### src/rtl/braille_decoder_if.sv
// Cell-stream handshake and message-memory write port of the Braille decoder.
// "master" is the environment side (cell source plus RAM write port),
// "slave" is the decoder itself.
interface braille_decoder_if;
    logic [5:0] cell_in;
    logic       cell_valid;
    logic       cell_last;
    logic       cell_ready;
    logic [7:0] mem_addr;
    logic [7:0] mem_din;
    logic       mem_we;

    modport master (
        output cell_in,
        output cell_valid,
        output cell_last,
        input  cell_ready,
        input  mem_addr,
        input  mem_din,
        input  mem_we
    );

    modport slave (
        input  cell_in,
        input  cell_valid,
        input  cell_last,
        output cell_ready,
        output mem_addr,
        output mem_din,
        output mem_we
    );
endinterface

### src/rtl/braille_decoder.sv
// Braille-to-ASCII decoder: resolves capital/number indicators, writes the
// decoded characters to addresses 1..N of the message RAM and the character
// count to address 0, then holds done until reset.
module braille_decoder #(
    parameter int unsigned MAX_LEN = 255
) (
    input  logic              clk,
    input  logic              reset,
    braille_decoder_if.slave  bus,
    output logic              done,
    output logic              bad_cell
);

    localparam logic [1:0] RECV = 2'd0;
    localparam logic [1:0] LEN  = 2'd1;
    localparam logic [1:0] DONE = 2'd2;

    localparam logic [5:0] CAP_IND  = 6'h01;
    localparam logic [5:0] NUM_IND  = 6'h17;
    localparam logic [7:0] LAST_CNT = 8'(MAX_LEN - 1);
    localparam logic [7:0] UNKNOWN  = 8'h3F;

    logic [1:0] state;
    logic [7:0] cnt;
    logic       cap_pend;
    logic       num_pend;

    logic       accept;
    logic       is_ind;
    logic       letter_hit;
    logic [7:0] letter_code;
    logic       punct_hit;
    logic [7:0] punct_code;
    logic       digit_hit;
    logic [7:0] digit_code;
    logic [7:0] dec_byte;
    logic       dec_bad;

    assign accept = bus.cell_ready && bus.cell_valid;
    assign is_ind = (bus.cell_in == CAP_IND) || (bus.cell_in == NUM_IND);

    // Lowercase letter lookup; 0x1A is always 's'.
    always_comb begin
        letter_hit  = 1'b1;
        letter_code = 8'h00;
        case (bus.cell_in)
            6'h20: letter_code = 8'h61;
            6'h28: letter_code = 8'h62;
            6'h30: letter_code = 8'h63;
            6'h34: letter_code = 8'h64;
            6'h24: letter_code = 8'h65;
            6'h38: letter_code = 8'h66;
            6'h3C: letter_code = 8'h67;
            6'h2C: letter_code = 8'h68;
            6'h18: letter_code = 8'h69;
            6'h1C: letter_code = 8'h6A;
            6'h22: letter_code = 8'h6B;
            6'h2A: letter_code = 8'h6C;
            6'h32: letter_code = 8'h6D;
            6'h36: letter_code = 8'h6E;
            6'h26: letter_code = 8'h6F;
            6'h3A: letter_code = 8'h70;
            6'h3E: letter_code = 8'h71;
            6'h2E: letter_code = 8'h72;
            6'h1A: letter_code = 8'h73;
            6'h1E: letter_code = 8'h74;
            6'h23: letter_code = 8'h75;
            6'h2B: letter_code = 8'h76;
            6'h1D: letter_code = 8'h77;
            6'h33: letter_code = 8'h78;
            6'h37: letter_code = 8'h79;
            6'h27: letter_code = 8'h7A;
            default: letter_hit = 1'b0;
        endcase
    end

    // Punctuation and space lookup.
    always_comb begin
        punct_hit  = 1'b1;
        punct_code = 8'h00;
        case (bus.cell_in)
            6'h00: punct_code = 8'h20;
            6'h0E: punct_code = 8'h21;
            6'h0A: punct_code = 8'h22;
            6'h39: punct_code = 8'h24;
            6'h35: punct_code = 8'h25;
            6'h2D: punct_code = 8'h26;
            6'h08: punct_code = 8'h27;
            6'h1B: punct_code = 8'h28;
            6'h1F: punct_code = 8'h29;
            6'h25: punct_code = 8'h2A;
            6'h16: punct_code = 8'h2B;
            6'h02: punct_code = 8'h2C;
            6'h09: punct_code = 8'h2D;
            6'h03: punct_code = 8'h2E;
            6'h13: punct_code = 8'h2F;
            6'h12: punct_code = 8'h3A;
            6'h11: punct_code = 8'h3C;
            default: punct_hit = 1'b0;
        endcase
    end

    // Digit lookup used only after a number indicator: a..i -> 1..9, 0x0F -> 0.
    always_comb begin
        digit_hit  = 1'b1;
        digit_code = 8'h00;
        case (bus.cell_in)
            6'h20: digit_code = 8'h31;
            6'h28: digit_code = 8'h32;
            6'h30: digit_code = 8'h33;
            6'h34: digit_code = 8'h34;
            6'h24: digit_code = 8'h35;
            6'h38: digit_code = 8'h36;
            6'h3C: digit_code = 8'h37;
            6'h2C: digit_code = 8'h38;
            6'h18: digit_code = 8'h39;
            6'h0F: digit_code = 8'h30;
            default: digit_hit = 1'b0;
        endcase
    end

    // Final character selection; a pending flag that cannot apply is an error
    // and the cell falls back to its plain meaning.
    always_comb begin
        dec_byte = UNKNOWN;
        dec_bad  = 1'b0;
        if (cap_pend && letter_hit) begin
            dec_byte = letter_code - 8'h20;
        end else if (num_pend && digit_hit) begin
            dec_byte = digit_code;
        end else begin
            dec_bad = cap_pend || num_pend;
            if (letter_hit) begin
                dec_byte = letter_code;
            end else if (punct_hit) begin
                dec_byte = punct_code;
            end else begin
                dec_byte = UNKNOWN;
                dec_bad  = 1'b1;
            end
        end
    end

    // Control FSM, character counter and registered memory/status outputs.
    always_ff @(posedge clk or negedge reset) begin
        if (!reset) begin
            state          <= RECV;
            cnt            <= '0;
            cap_pend       <= 1'b0;
            num_pend       <= 1'b0;
            bus.cell_ready <= 1'b1;
            bus.mem_addr   <= '0;
            bus.mem_din    <= '0;
            bus.mem_we     <= 1'b0;
            done           <= 1'b0;
            bad_cell       <= 1'b0;
        end else begin
            bus.mem_we <= 1'b0;
            case (state)
                RECV: begin
                    if (accept) begin
                        if (is_ind) begin
                            cap_pend <= (bus.cell_in == CAP_IND);
                            num_pend <= (bus.cell_in == NUM_IND);
                            if (cap_pend || num_pend) begin
                                bad_cell <= 1'b1;
                            end
                            // A trailing indicator has no character of its own,
                            // so the count write is issued straight away.
                            if (bus.cell_last) begin
                                bad_cell       <= 1'b1;
                                bus.cell_ready <= 1'b0;
                                bus.mem_we     <= 1'b1;
                                bus.mem_addr   <= '0;
                                bus.mem_din    <= cnt;
                                state          <= DONE;
                            end
                        end else begin
                            cap_pend     <= 1'b0;
                            num_pend     <= 1'b0;
                            bus.mem_we   <= 1'b1;
                            bus.mem_addr <= cnt + 8'd1;
                            bus.mem_din  <= dec_byte;
                            cnt          <= cnt + 8'd1;
                            if (dec_bad) begin
                                bad_cell <= 1'b1;
                            end
                            if (bus.cell_last || (cnt == LAST_CNT)) begin
                                bus.cell_ready <= 1'b0;
                                state          <= LEN;
                                if (!bus.cell_last) begin
                                    bad_cell <= 1'b1;
                                end
                            end
                        end
                    end
                end
                LEN: begin
                    bus.mem_we   <= 1'b1;
                    bus.mem_addr <= '0;
                    bus.mem_din  <= cnt;
                    state        <= DONE;
                end
                DONE: begin
                    done <= 1'b1;
                end
                default: begin
                    state <= DONE;
                end
            endcase
        end
    end

endmodule

### src/flat_wrapper.sv
// flat-port wrapper written by rule: the top's interface ports become plain ports
module braille_decoder_flat 
#(
    parameter int unsigned MAX_LEN = 255
)
  (clk, reset, done, bad_cell, bus_cell_in, bus_cell_valid, bus_cell_last, bus_cell_ready, bus_mem_addr, bus_mem_din, bus_mem_we);
  braille_decoder_if bus_i ();
  input  logic clk;
  input  logic reset;
  output logic done;
  output logic bad_cell;
  input wire logic [$bits(bus_i.cell_in)-1:0] bus_cell_in;
  input wire logic [$bits(bus_i.cell_valid)-1:0] bus_cell_valid;
  input wire logic [$bits(bus_i.cell_last)-1:0] bus_cell_last;
  output wire logic [$bits(bus_i.cell_ready)-1:0] bus_cell_ready;
  output wire logic [$bits(bus_i.mem_addr)-1:0] bus_mem_addr;
  output wire logic [$bits(bus_i.mem_din)-1:0] bus_mem_din;
  output wire logic [$bits(bus_i.mem_we)-1:0] bus_mem_we;
  assign bus_i.cell_in = bus_cell_in;
  assign bus_i.cell_valid = bus_cell_valid;
  assign bus_i.cell_last = bus_cell_last;
  assign bus_cell_ready = bus_i.cell_ready;
  assign bus_mem_addr = bus_i.mem_addr;
  assign bus_mem_din = bus_i.mem_din;
  assign bus_mem_we = bus_i.mem_we;
  braille_decoder #(.MAX_LEN(MAX_LEN)) u_core (.clk(clk), .reset(reset), .bus(bus_i), .done(done), .bad_cell(bad_cell));
endmodule
### config.mk
export PLATFORM = asap7
export DESIGN_NAME = braille_decoder_flat
export DESIGN_NICKNAME = d
export VERILOG_FILES = /design/src/rtl/braille_decoder_if.sv /design/src/rtl/braille_decoder.sv /design/src/flat_wrapper.sv
export SDC_FILE = /design/constraint.sdc
export NUM_CORES = 1
export LEC_CHECK = 0
export BUFFER_PORTS_ARGS = -buffer_cell BUFx2_ASAP7_75t_R
export CAP_MARGIN = 20
export CORE_MARGIN = 1
export CORE_UTILIZATION = 50
export CORNER = BC
export DETAILED_ROUTE_END_ITERATION = 8
export GPL_TIMING_DRIVEN = 0
export PLACE_DENSITY = 0.71
export SYNTH_ARGS = -nofsm -noshare
export SYNTH_HDL_FRONTEND = slang
export SYNTH_SLANG_ARGS = --single-unit
### constraint.sdc
# times in ps, capacitances in fF
create_clock -name clk -period 290 [get_ports clk]
set_input_delay 14.5 -clock clk [delete_from_list [all_inputs] [get_ports clk]]
set_output_delay 14.5 -clock clk [all_outputs]
set_load 5 [all_outputs]
# Yosys cells after proc, flatten, opt, wreduce, memory -nomap -nowiden
# Index checks and enable logic that the tools add are counted.
totals:
  register_bits: 32
  input_bits: 10
  out_inout_bits: 20
  elab_cells: 128
classes:
  n_addsub: 2
  eq_ne: 53
  n_mux: 42
  bitwise: 2
  reduce_logical: 19
op_table:
  columns: ["cell", "n"]
  rows:
  - ["7-bit one-hot mux with 26 select lines", 1]
  - ["6-bit equality test, second input constant", 25]
  - ["6-bit one-hot mux with 17 select lines", 1]
  - ["6-bit by 5-bit equality test with 1-bit output, second input constant", 12]
  - ["8-bit two-way mux", 9]
  - ["6-bit one-hot mux with 10 select lines", 1]
  - ["8-bit one-hot mux with 2 select lines", 2]
  - ["6-bit by 4-bit equality test with 1-bit output, second input constant", 5]
  - ["26-bit OR reduction", 1]
  - ["1-bit two-way mux", 21]
  - ["17-bit OR reduction", 1]
  - ["6-bit by 2-bit equality test with 1-bit output, second input constant", 2]
  - ["10-bit OR reduction", 1]
  - ["3-bit AND reduction", 3]
  - ["8-bit by 1-bit adder with 8-bit output, second input constant", 1]
  - ["8-bit equality test, second input constant", 1]
  - ["2-bit two-way mux", 4]
  - ["4-bit AND reduction", 2]
  - ["7-bit by 6-bit subtractor with 8-bit output, second input constant", 1]
  - ["6-bit by 1-bit equality test with 1-bit output, second input constant", 1]
  - ["6-bit zero test", 1]
  - ["6-bit two-way mux", 1]
  - ["3-bit inequality test, second input constant", 2]
  - ["2-bit one-hot mux with 2 select lines", 1]
  - ["12 further kinds", 18]

# Longest topological paths before layout
# Gate-level depths: netlist (run 1).
depth:
  depth_word: 11
  mapped_depth: 8
  depth_no_buf: 7

# Worst setup path before layout (run 1)
# OpenSTA, ideal clock, no wires.
synth_path:
  path_kind: "register to register"
  from: "reg u_core.bus.cell_ready (netlist name)"
  to: "reg u_core.cnt[1]"
  setup_time_ps: 14.6
  arrival_time_ps: 185.7
  required_ps: 275.4
  slack_ps: 89.7
  path_stages_with_launch: 7
  path_buffers: 1
  period_less_slack_ps: 200.3
  path_cell_list: "DFFASRHQNx1 -> INVx1 -> AND4x1 -> BUFx2 -> AND3x1 -> AO21x1 -> AND2x2"
synth_via:
  elab_chain_cells: 2
synth_lines:
  columns: ["element", "line_no", "rtl"]
  rows:
  - ["1-bit logical AND", "braille_decoder.sv:39", "assign accept = bus.cell_ready && bus.cell_valid;"]
  - ["3-bit AND reduction (no line)", null, null]
  - ["to (signal assigned)", "braille_decoder.sv:184", "cnt <= cnt + 8'd1;"]
  - ["to (decl)", "braille_decoder.sv:24", "logic [7:0] cnt;"]
# No other way between the ends.
# A chain may end at the register's enable or synchronous reset.

# Worst setup path in the final report (run 1)
layout_path:
  from: "reg u_core.state[0]"
  to: "reg u_core.cnt[2]"
layout_via:
  elab_chain_cells: 2
layout_lines:
  columns: ["element", "line_no", "rtl"]
  rows:
  - ["from (decl)", "braille_decoder.sv:23", "logic [1:0] state;"]
  - ["from (signal assigned)", "braille_decoder.sv:147", "state <= RECV;"]
  - ["from (signal assigned)", "braille_decoder.sv:176", "state <= DONE;"]
  - ["from (signal assigned)", "braille_decoder.sv:190", "state <= LEN;"]
  - ["2-bit zero test", "braille_decoder.sv:159", "case (state)"]
  - ["3-bit AND reduction (no line)", null, null]
# No other way between the ends.

==> results of run 1 <==
[cells by family (layout without fill, tap and decap cells)]
family,after synthesis,count (layout),share of synthesized area (%)
simple gates,110,110,26.0
compound gates,88,88,26.3
buf+inv,70,106,11.2
flops,32,32,31.1
xor+xnor,10,10,4.11
fa+ha+maj,4,4,1.34
other cells,1,32,0.112
[cells in the final DEF, fill, tap and decap left out, types with 3 or more instances in the layout]
cell type | synthesis | layout
AND2x2 | 20 | 20
AND3x1 | 15 | 15
AND4x1 | 10 | 10
AO21x1 | 25 | 25
AO32x1 | 14 | 14
AOI21x1 | 4 | 4
BUFx2 | 17 | 50
BUFx3 | 4 | 4
BUFx4f | 5 | 5
DFFASRHQNx1 | 32 | 32
INVx1 | 39 | 39
MAJx2 | 4 | 4
NAND2x1 | 20 | 20
NOR2x1 | 8 | 8
OA211x2 | 9 | 9
OA21x2 | 12 | 12
OA222x2 | 3 | 3
OAI21x1 | 7 | 7
OR3x1 | 20 | 20
OR4x1 | 7 | 7
OR5x1 | 4 | 4
TIEHIx1 | 1 | 32
XNOR2x2 | 6 | 6
XOR2x2 | 4 | 4
[flip-flops by register name (all words and copies together), names as in the netlist]
signal and cells:
u_core.bus.cell_ready 1, u_core.bus.mem_din 8, u_core.cnt 8, u_core.num_pend 1
u_core.bus.mem_we 1, u_core.done 1, u_core.bus.mem_addr 8, u_core.bad_cell 1
u_core.cap_pend 1, u_core.state 2
[routing by layer]
metal | GRT usage (%) | up-vias
M4 | 1.74 | 20
M6 | 0 | 0
M1 | - | 1220
M3 | 18.7 | 234
M7 | 0 | -
M5 | 1.98 | 0
M2 | 20.5 | 1791
[final timing paths]
check / from / endpoint / slack, ps / cells past startpoint
hold reg to reg: u_core.bus.cell_ready$_DFFE_PN1P_ / u_core.bus.cell_ready$_DFFE_PN1P_ / 37 / 1
setup reg to reg: u_core.state[0]$_DFFE_PN0P_ / u_core.cnt[2]$_DFFE_PN0P_ / 85 / 6
min in group clk: bus_cell_valid / u_core.state[1]$_DFFE_PN0P_ / 8 / 3
max in group asynchronous: reset / u_core.bus.cell_ready$_DFFE_PN1P_ / 244 / 2
setup / recovery: u_core.state[0]$_DFFE_PN0P_ / u_core.cnt[2]$_DFFE_PN0P_ / 85 / 6
hold / removal: reset / u_core.bus.mem_addr[7]$_DFFE_PN0P_ / 0.6 / 2
[through the flow]
step	cell area [um^2]	setup slack (ps)
6_report	45.1	85.2
5_1_grt	45.1	79.4
4_1_cts	45.1	86.1
3_5_place_dp	44.2	88.0
3_3_place_gp	44.2	88.6
2_1_floorplan	40.4	89.7
[critical path, cell delays in order, from the launching register on]
cell,delay (ps)
DFFASRHQNx1,51
AND5x1,31
AO211x2,31
INVx3,9
NAND2x1,27
OR3x1,22
XNOR2x2,22
[power by group through the flow]
stage,registers (mW),logic (mW),clock network [mW]
2_1_floorplan,0.268,0.321,0
3_3_place_gp,0.273,0.394,0
3_5_place_dp,0.273,0.397,0
4_1_cts,0.269,0.397,0.116
5_1_grt,0.272,0.412,0.120
6_report,0.268,0.396,0.115
[final cells by class]
cell class | count | area [um^2] | area share [%]
Tie cell | 32 | 1.40 | 3.10
Multi-Input combinational cell | 212 | 22.5 | 49.9
Tap cell | 64 | 1.87 | 4.14
Clock inverter | 1 | 0.0729 | 0.162
Buffer | 28 | 2.46 | 5.46
Inverter | 42 | 1.90 | 4.20
Clock buffer | 7 | 0.714 | 1.58
Sequential cell | 32 | 12.1 | 26.9
Timing Repair Buffer | 28 | 2.04 | 4.53
==> flow_metrics.env, run 1 <==
export IMPL_wl_per_cell_um=1.89
export IMPL_syn_inst=315
export IMPL_ant_nets=0
export IMPL_row_count=32
export IMPL_coreArea_um2=76.0
export IMPL_powerDensity_nw_per_um2=17300
export IMPL_dp_cells=436
export IMPL_p_sw_mw=0.314
export IMPL_gp_congestion=0.558
export IMPL_share_comb_of_total_power_pct=50.8
export IMPL_fin_util_pct=59.3
export IMPL_layout_nets=391
export IMPL_ys_warn_count=1
export IMPL_initial_core_util_pct=51.3
export IMPL_final_hold_violation_count=0
export IMPL_die_area_um2=117
export IMPL_drv_cap=0
export IMPL_min_path_type="in -> async"
export IMPL_top_layer_used="M5"
export IMPL_die_y_um=10.8
export IMPL_finalSetupViolations=0
export IMPL_overflow=0
export IMPL_seq_area_frac_synth_pct=31.1
export IMPL_p_leak_nw=24.8
export IMPL_totalWireLength_um=843
export IMPL_fin_crit_sh_pct=70.6
export IMPL_synthArstFlopShare_pct=100
export IMPL_power_internal_mw=0.465
export IMPL_wl_m2_um=300
export IMPL_drc=0
export IMPL_synth_top_area_share_pct=31.1
export IMPL_synthDistinctLibCells=40
export IMPL_clock_sinks=32
export IMPL_insertion_delay_ps=38
export IMPL_track_usage_pct=8.85
export IMPL_clockRootBuffer="BUFx2"
export IMPL_syn_cell_area_um2=39.0
export IMPL_end_kind="flip-flop"
export IMPL_cts_hold_buf=2
export IMPL_grt_pass1_vias=2854
export IMPL_power_frac_seq_pct=34.4
export IMPL_io_buffers=26
export IMPL_die_w_um=10.8
export IMPL_cp_max_fo=7
export IMPL_min_period_ps=205
export IMPL_vias_per_cell=7.32
export IMPL_drive_gt1_share_pct=35.1
export IMPL_cts_resized_gates=0
export IMPL_htree_levels=2
export IMPL_tns_ps=0
export IMPL_m3WireLength_um=441
export IMPL_skew_ps=3.51
export IMPL_clkPwrFrac_pct=14.8
export IMPL_numCtsBuffers=5
export IMPL_yosys_register_bits=32
export IMPL_yosysTopAreaCell="DFFASRHQNx1"
export IMPL_hold_slack_ps=0.565
export IMPL_grt_max_degree=33
export IMPL_m4WireLength_um=83
export IMPL_synth_flop_cell="DFFASRHQNx1"
export IMPL_maxSlewViolCount=0
export IMPL_vias=3265
export IMPL_fmax_ghz=4.88
export IMPL_syn2layout_area_growth_pct=15.5
export IMPL_cts_setup_buffers=0
export IMPL_vdd_drop_max_v=0.00429
export IMPL_dp_hpwl_um=638
export IMPL_clkTransAtPathRegs_ps=25
export IMPL_num_antenna_cells=0
export IMPL_clockBufferDepth=2
export IMPL_cts_tree="built"
export IMPL_cp_arrival_ps=230
export IMPL_cp_required_ps=316
export IMPL_path_class="reg -> reg"
export IMPL_p_sw_share_pct=40.3
export IMPL_critPathLaunchType="flip-flop"
export IMPL_outcome="finished clean"
export IMPL_dr_pass1_iters=3
export IMPL_first_iter_violations=106
export IMPL_rsz0062_at_grt="no"
export IMPL_p_total_mw=0.780
export IMPL_ios=30
export IMPL_ys_top_cells_by_count="39 x INVx1, 32 x DFFASRHQNx1, 25 x AO21x1"
export IMPL_grt_pass1_wl_mm=1.39
export IMPL_fillCellCount=446
export IMPL_max_slew_margin_pct=68.3
export IMPL_synth_avg_cell_area_um2=0.124
export IMPL_fin_cells=446
export IMPL_synth_most_common_cell="INVx1"
export IMPL_ys_top_cells_by_area="DFFASRHQNx1 31%, AO21x1 5.6%, AND2x2 4.5%"
export IMPL_worstMarginPinSlew_ps=101
Power figures use the tool's default switching activity.
==> inputs of run 2 (changes only) <==
==> constraint.sdc (replaced) <==
# times in ps, capacitances in fF
create_clock -name clk -period 210 [get_ports clk]
set_input_delay 10.5 -clock clk [delete_from_list [all_inputs] [get_ports clk]]
set_output_delay 10.5 -clock clk [all_outputs]
set_load 5 [all_outputs]
==> run 2 against run 1 <==
Sequential power grew 38%. Wire length is 0.47% higher. Critical path type unchanged. Core utilization is 0.31 points higher. First-iteration DRC count down 2.8%. Largest cell class unchanged. Non-clock buffer count up 3. Critical endpoint is now u_core.cnt[6]$_DFFE_PN0P_. Clock skew down 0.13 ps.
==> flow_metrics.env, run 2 (synthesis results as in run 1) <==
export IMPL_dr_pass1_iters=3
export IMPL_final_hold_violation_count=0
export IMPL_use_m4_pct=1.74
export IMPL_ant_nets=0
export IMPL_die_area_um2=117
export IMPL_use_m2_pct=20.4
export IMPL_worstMarginPinSlew_ps=84.6
export IMPL_powerDensity_nw_per_um2=23800
export IMPL_cts_tree="built"
export IMPL_grt_use_m3_pct=18.9
export IMPL_clock_sinks=32
export IMPL_drv_cap=0
export IMPL_cp_required_ps=236
export IMPL_insertion_delay_ps=38
export IMPL_grt_max_degree=26
export IMPL_fmax_ghz=4.94
export IMPL_final_cell_mix="52 x BUFx2, 39 x INVx1, 32 x DFFASRHQNx1, 32 x TIEHIx1, 25 x AO21x1"
export IMPL_vias=3258
export IMPL_clockRootBuffer="BUFx2"
export IMPL_cp_arrival_ps=228
export IMPL_totalWireLength_um=847
export IMPL_dp_hpwl_um=638
export IMPL_layout_nets=394
export IMPL_grt_pass1_wl_mm=1.40
export IMPL_finalSetupViolations=0
export IMPL_numCtsBuffers=5
export IMPL_reg_top3="u_core.bus.mem_addr x8, u_core.bus.mem_din x8, u_core.cnt x8"
export IMPL_fillCellCount=446
export IMPL_min_path_type="in -> reg"
export IMPL_vdd_drop_max_v=0.00592
export IMPL_vias_per_cell=7.26
export IMPL_num_antenna_cells=0
export IMPL_path_class="reg -> reg"
export IMPL_tns_ps=0
export IMPL_syn2layout_area_growth_pct=16.1
export IMPL_first_iter_violations=103
export IMPL_mostFrequentLayoutCell="BUFx2"
export IMPL_clockBufferDepth=2
export IMPL_gp_congestion=0.558
export IMPL_rsz0062_at_grt="no"
export IMPL_clkTransAtPathRegs_ps=23
export IMPL_end_kind="flip-flop"
export IMPL_grt_pass1_vias=2872
export IMPL_max_slew_margin_pct=73.6
export IMPL_cp_max_fo=10
export IMPL_fin_crit_sh_pct=96.4
export IMPL_drc=0
export IMPL_ios=30
export IMPL_top_usage_layer="M2"
export IMPL_io_buffers=26
export IMPL_outcome="finished clean"
export IMPL_htree_levels=2
export IMPL_critPathLaunchType="flip-flop"
export IMPL_min_period_ps=202
export IMPL_drive_gt1_share_pct=35.6
export IMPL_dp_cells=436
export IMPL_maxSlewViolCount=0
export IMPL_coreArea_um2=76.0
export IMPL_overflow=0
export IMPL_cts_resized_gates=0
export IMPL_die_y_um=10.8
export IMPL_wl_per_cell_um=1.89
export IMPL_track_usage_pct=8.90
export IMPL_skew_ps=3.38
export IMPL_p_leak_nw=25.0
export IMPL_row_count=32
export IMPL_die_w_um=10.8
export IMPL_initial_core_util_pct=51.3
export IMPL_fin_cells=449
[run 2: metal layers]
metal / wire, um / part of all wire, %
M6: 0 / 0
M7: 0 / 0
M2: 299 / 35
M3: 448 / 53
M5: 16 / 1.9
M4: 83 / 9.8
[run 2: repair_timing]
action | 4_1_cts | 5_1_grt
hold buffers | 4 | 0
endpoints found under the hold margin | 32 | 0
setup endpoints to repair | 0 | 2
setup buffers | 0 | 1
[run 2: power breakdown]
part	switching [mW]	internal, mW	leakage [nW]
combinational	0.303	0.245	20.7
sequential	0.0488	0.322	3.67
clock	0.0822	0.0772	0.571
total	0.434	0.644	25.0
[run 2: layout make-up]
type | instances | area, um^2 | share of cell area (%)
well taps | 64 | 1.87 | 4.12
inverters | 42 | 1.90 | 4.18
multi-input cells | 212 | 22.5 | 49.7
clock inverters | 1 | 0.0729 | 0.161
plain buffers | 28 | 2.46 | 5.44
flip-flops and latches | 32 | 12.1 | 26.8
clock buffers | 7 | 0.714 | 1.58
tie cells | 32 | 1.40 | 3.09
repair buffers | 31 | 2.27 | 5.02
[run 2: worst paths after layout]
check                           depth (start not counted)                               from  slack, ps                                end
worst max-delay path                                    6  u_core.bus.cell_ready$_DFFE_PN1P_          8          u_core.cnt[6]$_DFFE_PN0P_
worst min-delay path                                    3                     bus_cell_valid          4        u_core.state[1]$_DFFE_PN0P_
worst max register to register                          6  u_core.bus.cell_ready$_DFFE_PN1P_          8          u_core.cnt[6]$_DFFE_PN0P_
worst min register to register                          1  u_core.bus.cell_ready$_DFFE_PN1P_         37  u_core.bus.cell_ready$_DFFE_PN1P_
max in group asynchronous                               4                              reset        153          u_core.cnt[2]$_DFFE_PN0P_
min in group asynchronous                               3                              reset          5  u_core.bus.mem_din[6]$_DFFE_PN0P_
[run 2: per-stage QoR]
stage	instance area [um^2]	util, %	hold slack [ps]	setup slack [ps]	total power, mW
final	45.3	59.6	3.90	7.60	1.08
after global routing	45.3	59.6	3.23	1.66	1.11
after CTS	45.2	59.5	3.31	6.14	1.08
after detailed placement	44.2	58.1	31.5	9.13	0.925
after global placement	44.2	58.1	31.2	10.6	0.921
after floorplan	40.4	-	-15.3	9.67	0.813
[run 2: worst max-delay path: stages, from the launching register on]
cell	delay, ps
DFFASRHQNx1	48
INVx1	18
AND4x1	27
BUFx2	26
AND3x1	37
AND3x1	21
AO21x1	12
==> inputs of run 3 (changes only) <==
--- a/config.mk
+++ b/config.mk
@@ -11,8 +11,9 @@
 export CORE_UTILIZATION = 50
 export CORNER = BC
 export DETAILED_ROUTE_END_ITERATION = 8
-export GPL_TIMING_DRIVEN = 0
+export GPL_TIMING_DRIVEN = 1
 export PLACE_DENSITY = 0.71
+export RECOVER_POWER = 25
 export SYNTH_ARGS = -nofsm -noshare
 export SYNTH_HDL_FRONTEND = slang
 export SYNTH_SLANG_ARGS = --single-unit
==> run 3 against run 2 <==
Cell count decreased by 0.45%. Core utilization fell by 0.29 points. Clock-buffer cell count decreased by 1.
==> flow_metrics.env, run 3 (synthesis results as in run 1) <==
export IMPL_ios=30
export IMPL_min_period_ps=196
export IMPL_num_antenna_cells=0
export IMPL_cp_max_fo=8
export IMPL_initial_core_util_pct=51.3
export IMPL_track_usage_pct=8.97
export IMPL_drive_gt1_share_pct=35.2
export IMPL_fin_cells=447
export IMPL_wl_per_cell_um=1.90
export IMPL_coreArea_um2=76.0
export IMPL_cts_resized_gates=0
export IMPL_layout_nets=392
export IMPL_min_path_type="in -> reg"
export IMPL_io_buffers=29
export IMPL_power_internal_mw=0.640
export IMPL_dp_hpwl_um=635
export IMPL_cts_setup_buffers=0
export IMPL_maxSlewViolCount=0
export IMPL_rsz0062_at_grt="no"
export IMPL_clkPwrFrac_pct=14.6
export IMPL_cts_tree="built"
export IMPL_syn2layout_area_growth_pct=15.5
export IMPL_clkTransAtPathRegs_ps=25
export IMPL_grt_max_degree=22
export IMPL_p_sw_share_pct=41.0
export IMPL_drc=0
export IMPL_finalSetupViolations=0
export IMPL_vdd_drop_max_v=0.00550
export IMPL_end_kind="flip-flop"
export IMPL_final_cell_mix="39 x INVx1, 39 x BUFx2, 32 x DFFASRHQNx1, 32 x TIEHIx1, 25 x AO21x1"
export IMPL_gp_congestion=0.541
export IMPL_clock_sinks=32
export IMPL_fmax_ghz=5.11
export IMPL_path_class="reg -> reg"
export IMPL_share_comb_of_total_power_pct=51.2
export IMPL_totalWireLength_um=848
export IMPL_die_w_um=10.8
export IMPL_worstMarginPinSlew_ps=66.0
export IMPL_powerDensity_nw_per_um2=24000
export IMPL_numCtsBuffers=5
export IMPL_htree_levels=2
export IMPL_p_sw_mw=0.444
export IMPL_die_y_um=10.8
export IMPL_dr_pass1_iters=4
export IMPL_fin_crit_sh_pct=93.2
export IMPL_cp_required_ps=235
export IMPL_die_area_um2=117
export IMPL_vias=3139
export IMPL_clockRootBuffer="BUFx2"
export IMPL_row_count=32
export IMPL_drv_cap=0
export IMPL_vias_per_cell=7.02
export IMPL_max_slew_margin_pct=79.4
export IMPL_grt_pass1_vias=2942
export IMPL_overflow=0
export IMPL_dp_cells=434
export IMPL_cp_arrival_ps=221
export IMPL_p_leak_nw=25.0
export IMPL_tns_ps=0
export IMPL_insertion_delay_ps=39
export IMPL_grt_pass1_wl_mm=1.42
export IMPL_skew_ps=3.79
export IMPL_outcome="finished clean"
export IMPL_ant_nets=0
export IMPL_power_frac_seq_pct=34.2
export IMPL_critPathLaunchType="flip-flop"
export IMPL_clockBufferDepth=2
export IMPL_final_hold_violation_count=0
export IMPL_reg_top3="u_core.bus.mem_addr x8, u_core.bus.mem_din x8, u_core.cnt x8"
export IMPL_first_iter_violations=122
==> run 3: changes by cell type in the layout (fill, tap and decap cells not counted), sizes merged <==
cell | before | now
BUF | 66 | 63
INV | 43 | 44
==> run 3: power groups by stage <==
stage / clock, mW / sequential [mW] / combinational (mW)
3_3_place_gp: 0 / 0.377 / 0.552
6_report: 0.158 / 0.371 / 0.555
3_5_place_dp: 0 / 0.377 / 0.554
4_1_cts: 0.159 / 0.371 / 0.557
5_1_grt: 0.166 / 0.376 / 0.578
2_1_floorplan: 0 / 0.370 / 0.443
==> run 3: metrics by stage <==
step	power [mW]	hold WS (ps)	utilization, %	area, um^2	setup slack, ps
after global routing	1.12	1.02	59.3	45.1	5.54
after global placement	0.929	31.1	57.8	44.0	17.1
final	1.08	3.37	59.3	45.1	14.3
after CTS	1.09	2.72	59.3	45.1	14.6
after floorplan	0.813	-15.3	-	40.4	9.67
after detailed placement	0.932	31.0	57.8	44.0	14.9
==> run 3: final timing paths <==
check | slack, ps | start | depth (start not counted) | to
worst max-delay path | 14 | u_core.state[0]$_DFFE_PN0P_ | 6 | u_core.bus.mem_din[1]$_DFFE_PN0P_
worst min-delay path | 3 | bus_cell_last | 4 | u_core.bus.cell_ready$_DFFE_PN1P_
worst max register to register | 14 | u_core.state[0]$_DFFE_PN0P_ | 6 | u_core.bus.mem_din[1]$_DFFE_PN0P_
worst min register to register | 37 | u_core.bus.cell_ready$_DFFE_PN1P_ | 1 | u_core.bus.cell_ready$_DFFE_PN1P_
max in group asynchronous | 145 | reset | 5 | u_core.cnt[2]$_DFFE_PN0P_
min in group asynchronous | 8 | reset | 4 | u_core.bus.mem_addr[4]$_DFFE_PN0P_
==> run 3: layout make-up <==
cell class | instances | area (um^2)
Fill cell | 438 | 30.9
Clock inverter | 2 | 0.160
Timing Repair Buffer | 57 | 4.55
Inverter | 42 | 1.90
Tap cell | 64 | 1.87
Sequential cell | 32 | 12.1
Multi-Input combinational cell | 212 | 22.5
Tie cell | 32 | 1.40
Clock buffer | 6 | 0.598
==> run 3: worst max-delay path, cell delays in order (launching register included) <==
cell,delay (ps)
DFFASRHQNx1,51
AND5x1,31
AO211x2,25
INVx3,8
BUFx3,20
NAND2x1,19
OA222x2,27
==> run 3: timing repair <==
item                                    4_1_cts  5_1_grt
endpoints found under the setup margin        0        0
endpoints found under the hold margin        32        0
hold buffers                                  5        0
==> run 3: layer usage <==
layer	track usage (%)	wire, um	vias to the layer above
M7	0	0	-
M6	0	0	0
M5	2.12	16	0
M4	1.77	82	23
M3	18.8	442	214
M2	20.8	306	1680
M1	-	-	1222
